$ cat src/rtl/lifo_stack_pkg.sv
`default_nettype none
// ============================================================================
// Module   : lifo_stack_pkg
// Brief    : Shared sizing helpers for the LIFO stack.
// Revision : 1.0 - initial release
// ============================================================================
package lifo_stack_pkg;

    // Pointer must count 0..depth inclusive, hence the extra bit.
    function automatic int ptr_width(input int depth);
        return $clog2(depth) + 1;
    endfunction

    function automatic int idx_width(input int depth);
        return (depth > 1) ? $clog2(depth) : 1;
    endfunction

endpackage : lifo_stack_pkg
`default_nettype wire

$ cat src/rtl/lifo_stack.sv
`default_nettype none
// ============================================================================
// Module   : lifo_stack
// Brief    : Synchronous LIFO with single-cycle push/pop, full/empty flags
//            and an exposed entry-count pointer.
// Revision : 1.0 - initial release
// ============================================================================
module lifo_stack
    import lifo_stack_pkg::*;
#(
    parameter int data_width = 8,
    parameter int stack_size = 8
) (
    input  logic                              clk,
    input  logic                              rst,
    input  logic                              push,
    input  logic                              pop,
    input  logic [data_width-1:0]             data_in,
    output logic [data_width-1:0]             data_out,
    output logic                              full,
    output logic                              empty,
    output logic [ptr_width(stack_size)-1:0]  ptr
);

    localparam int PTR_W = ptr_width(stack_size);
    localparam int IDX_W = idx_width(stack_size);
    localparam logic [PTR_W-1:0] c_depth = PTR_W'(stack_size);
    localparam logic [PTR_W-1:0] c_one   = PTR_W'(1);

    logic [data_width-1:0] mem [0:stack_size-1];

    logic [PTR_W-1:0]      r_ptr;
    logic [data_width-1:0] r_data_out;
    logic [PTR_W-1:0]      w_ptr_dec;
    logic                  w_full;
    logic                  w_empty;

    assign w_full    = (r_ptr == c_depth);
    assign w_empty   = (r_ptr == '0);
    assign w_ptr_dec = r_ptr - c_one;

    // Push wins over a simultaneous pop; the pop is dropped entirely.
    always_ff @(posedge clk) begin
        if (!rst) begin
            r_ptr      <= '0;
            r_data_out <= '0;
        end else if (push) begin
            if (!w_full) begin
                mem[r_ptr[IDX_W-1:0]] <= data_in;
                r_ptr                 <= r_ptr + c_one;
            end
        end else if (pop && !w_empty) begin
            r_data_out <= mem[w_ptr_dec[IDX_W-1:0]];
            r_ptr      <= w_ptr_dec;
        end
    end

    assign data_out = r_data_out;
    assign full     = w_full;
    assign empty    = w_empty;
    assign ptr      = r_ptr;

endmodule : lifo_stack
`default_nettype wire

$ cat config.mk
export PLATFORM = ihp-sg13g2
export DESIGN_NAME = lifo_stack
export DESIGN_NICKNAME = d
export VERILOG_FILES = /design/src/rtl/lifo_stack_pkg.sv /design/src/rtl/lifo_stack.sv
export SDC_FILE = /design/constraint.sdc
export NUM_CORES = 1
export LEC_CHECK = 0
export BUFFER_PORTS_ARGS = -buffer_cell sg13g2_buf_1
export CORE_MARGIN = 20
export CORE_UTILIZATION = 38
export DETAILED_ROUTE_END_ITERATION = 12
export MAX_ROUTING_LAYER = Metal4
export PLACE_DENSITY = 0.63
export SLEW_MARGIN = 40
export SYNTH_ARGS = -nofsm -noshare
export SYNTH_HDL_FRONTEND = slang
export SYNTH_SLANG_ARGS = --single-unit
export TNS_END_PERCENT = 20
$ cat constraint.sdc
create_clock -name clk -period 2.9 [get_ports clk]
set_clock_uncertainty 0.15 [all_clocks]
set_input_delay 0.58 -clock clk [delete_from_list [all_inputs] [get_ports clk]]
set_output_delay 0.58 -clock clk [all_outputs]
set_load 0.005 [all_outputs]
==> out/summary.txt <==
clock slew at reported path FFs - 0.03 ns
synthesized flop and latch total - 76
final worst-path cycle share - 0.630
die area - 29,200 µm²
cells after synthesis - 260
Clock Sinks - 76
DRC - 0
synth unique cells - 27
Final min period - 1.83 ns
crit path launch - ptr[1]
Final Max Slew Viols - 0
P_leak - 579 nW
number of buffers added for setup after CTS - 0
pins over their fanout limit - 1
Tightest Pin Transition - 0.522 ns
Metal4 Usage GRT - 0
GRT busiest layer - Metal2
Crit Path Max Fanout - 8
WS Path Type - reg2out
Ports - 26
first-pass GRT wire length - 16.5 mm
Mapped Avg Cell Area - 25.0 µm²
worst rel slew slack - 0.792
R2R depth - 6
max-cap viol count - 0
initial antenna violation count - 0
Die H - 171 µm
setup TNS - 0 ns
GR Util Metal2 - 0.131
GR Util All Layers - 0.0735
vias in the first global route - 2,397
H-tree depth - 4
placed standard-cell area - 7130 µm²
WL per Instance - 27.9 µm
Ys Warns - 1
largest net degree at the start of global routing - 17
Pwr Density - 398 nW/µm²
DP HPWL - 7.37 mm
area added between synthesis and finish - 15.9%
fillers - 947
Vias - 2,170
Final setup viols - 0
Hold Crit Class - reg2reg
Seq/Total Area, Yosys - 0.572
clock root buffer - buf_4
Clk Latency, worst-skew pair - 0.33 ns
Worst Setup Start Kind - register
CTS tree - built
Worst EP arrival - 1.10 ns
number of I/O port buffers - 25
FF-to-FF setup slack - 1.17 ns
starting density of the core - 0.400
drt pass-1 iters - 4
layout net count - 391
TAP cells - 0
r2r endpoint - data_out[0]
Metal3 GRT Util - 0.0856
chip width - 171 µm
final wirelength - 10.6 mm
HP Start - data_out[1]
WHS Endpoint - data_out[1]
Critical Path RT - 2.17 ns
area of the core - 16,300 µm²
Via density - 5.70
antenna-violating nets left - 0
Crit. End Element - output port
hold-critical path depth - 2
CTS buffer count - 17
violated checks - fanout limit
Post-CTS Resized - 0
share of layout cells above drive strength 1 - 0.0682
unrepaired setup endpoints after global routing - no
synthesized cell area - 6510 µm²
# hold bufs at CTS - 0
global route overflow - 0
design area - 7550 µm²
Critical R2R Launch - ptr[0]
Rows - 33
outcome - finished, violations left
gpl congestion - 0.575
Ant. Diodes - 0
hold violation count in the final report - 0
Worst IR Drop VDD - 4.26 mV
fmax - 547 MHz
CTS max path bufs - 2
Initial DRC Count - 109
==> report_power, final <==
group | switching, W | internal (W)
logic | 0.000147 | 0.000254
registers | 0.0000965 | 0.00181
clock network | 0.000274 | 0.000420
total | 0.000518 | 0.00248
==> worst max-delay path by stage <==
stage / end / slack, ns / cells after the start
global route: full / 0.96 / 3
finish: full / 1.07 / 3
floorplan: mem[4][1] / 1.37 / 5
global placement: data_out[6] / 0.84 / 6
detailed placement: data_out[0] / 0.84 / 6
CTS: full / 1.04 / 3
==> cells by family (layout without fill, tap and decap cells) <==
| kind of cell | count (synthesis) | in the layout | synth area share |
|---|---|---|---|
| buffers and inverters | 30 | 76 | 0.0452 |
| AND/OR/NAND/NOR | 51 | 51 | 0.0772 |
| other | 1 | 76 | 0.00111 |
| multiplexers | 81 | 81 | 0.269 |
| AO/OA/AOI/OAI | 20 | 20 | 0.0337 |
| flip-flops | 76 | 76 | 0.572 |
| XOR/XNOR | 1 | 1 | 0.00223 |
==> cells in the final DEF, fill, tap and decap left out, types with 3 or more instances in the layout <==
cell type	synthesis	final
dfrbpq_1	76	76
tiehi	1	76
mux2_1	67	67
buf_1	2	40
inv_1	15	19
buf_8	4	16
mux4_1	14	14
nor2_1	10	10
o21ai_1	10	10
a221oi_1	6	6
nand3_1	5	5
nand2b_1	5	5
nand2_1	5	5
nor2b_1	5	5
and2_1	5	5
nand4_1	5	5
nor3_2	4	4
nor2_2	3	3
a22oi_1	3	3
==> area by class of cell <==
| cell class | instances | area [µm²] | area share |
|---|---|---|---|
| multi-input combinational | 153 | 2490 | 0.329 |
| inverter | 15 | 81.6 | 0.0108 |
| tie | 76 | 552 | 0.0731 |
| timing repair buffer | 40 | 290 | 0.0385 |
| clock inverter | 4 | 21.8 | 0.00289 |
| clock buffer | 17 | 392 | 0.0519 |
| sequential | 76 | 3720 | 0.493 |
==> registers in the layout, summed over array words and instances (netlist names) <==
register / count
data_out: 8
mem: 64
ptr: 4
==> worst max-delay path, stage by stage (launching register included) <==
cell and delay [ns]:
dfrbpq_1 0.26, buf_1 0.15, nor4_1 0.22, buf_1 0.14
==> routing by layer <==
| metal | routed length, µm | share of wire | vias up |
|---|---|---|---|
| Metal1 | - | - | 1179 |
| Metal2 | 5710 | 0.54 | 975 |
| Metal3 | 4830 | 0.45 | 16 |
| Metal4 | 98 | 0.0092 | 0 |
| Metal5 | 0 | 0 | - |
==> per-stage QoR <==
step	utilization	setup WS, ns	instances	total power (W)	hold WS [ns]
floorplan	-	1.37	335	0.00223	0.124
finish	0.463	1.07	381	0.00300	0.141
global placement	0.438	0.843	360	0.00232	0.132
detailed placement	0.438	0.840	360	0.00232	0.142
CTS	0.463	1.04	381	0.00302	0.151
global route	0.463	0.965	381	0.00312	0.175
==> Yosys cell counts <==
master	n	area, µm²
a21oi_1	1	9.07
a221oi_1	6	87.1
a22oi_1	3	32.5
and2_1	5	45.4
buf_1	2	14.5
buf_2	5	45.4
buf_4	4	58.1
buf_8	4	94.3
dfrbpq_1	76	3720
inv_1	15	81.6
mux2_1	67	1220
mux4_1	14	533
nand2_1	5	36.3
nand2b_1	5	45.4
nand2b_2	1	14.5
nand3_1	5	45.4
nand3b_1	1	12.7
nand4_1	5	54.4
nor2_1	10	72.6
nor2_2	3	32.7
nor2b_1	5	45.4
nor3_2	4	65.3
nor4_1	1	10.9
nor4_2	1	21.8
o21ai_1	10	90.7
tiehi	1	7.26
xor2_1	1	14.5
Power figures use the tool's default switching activity.
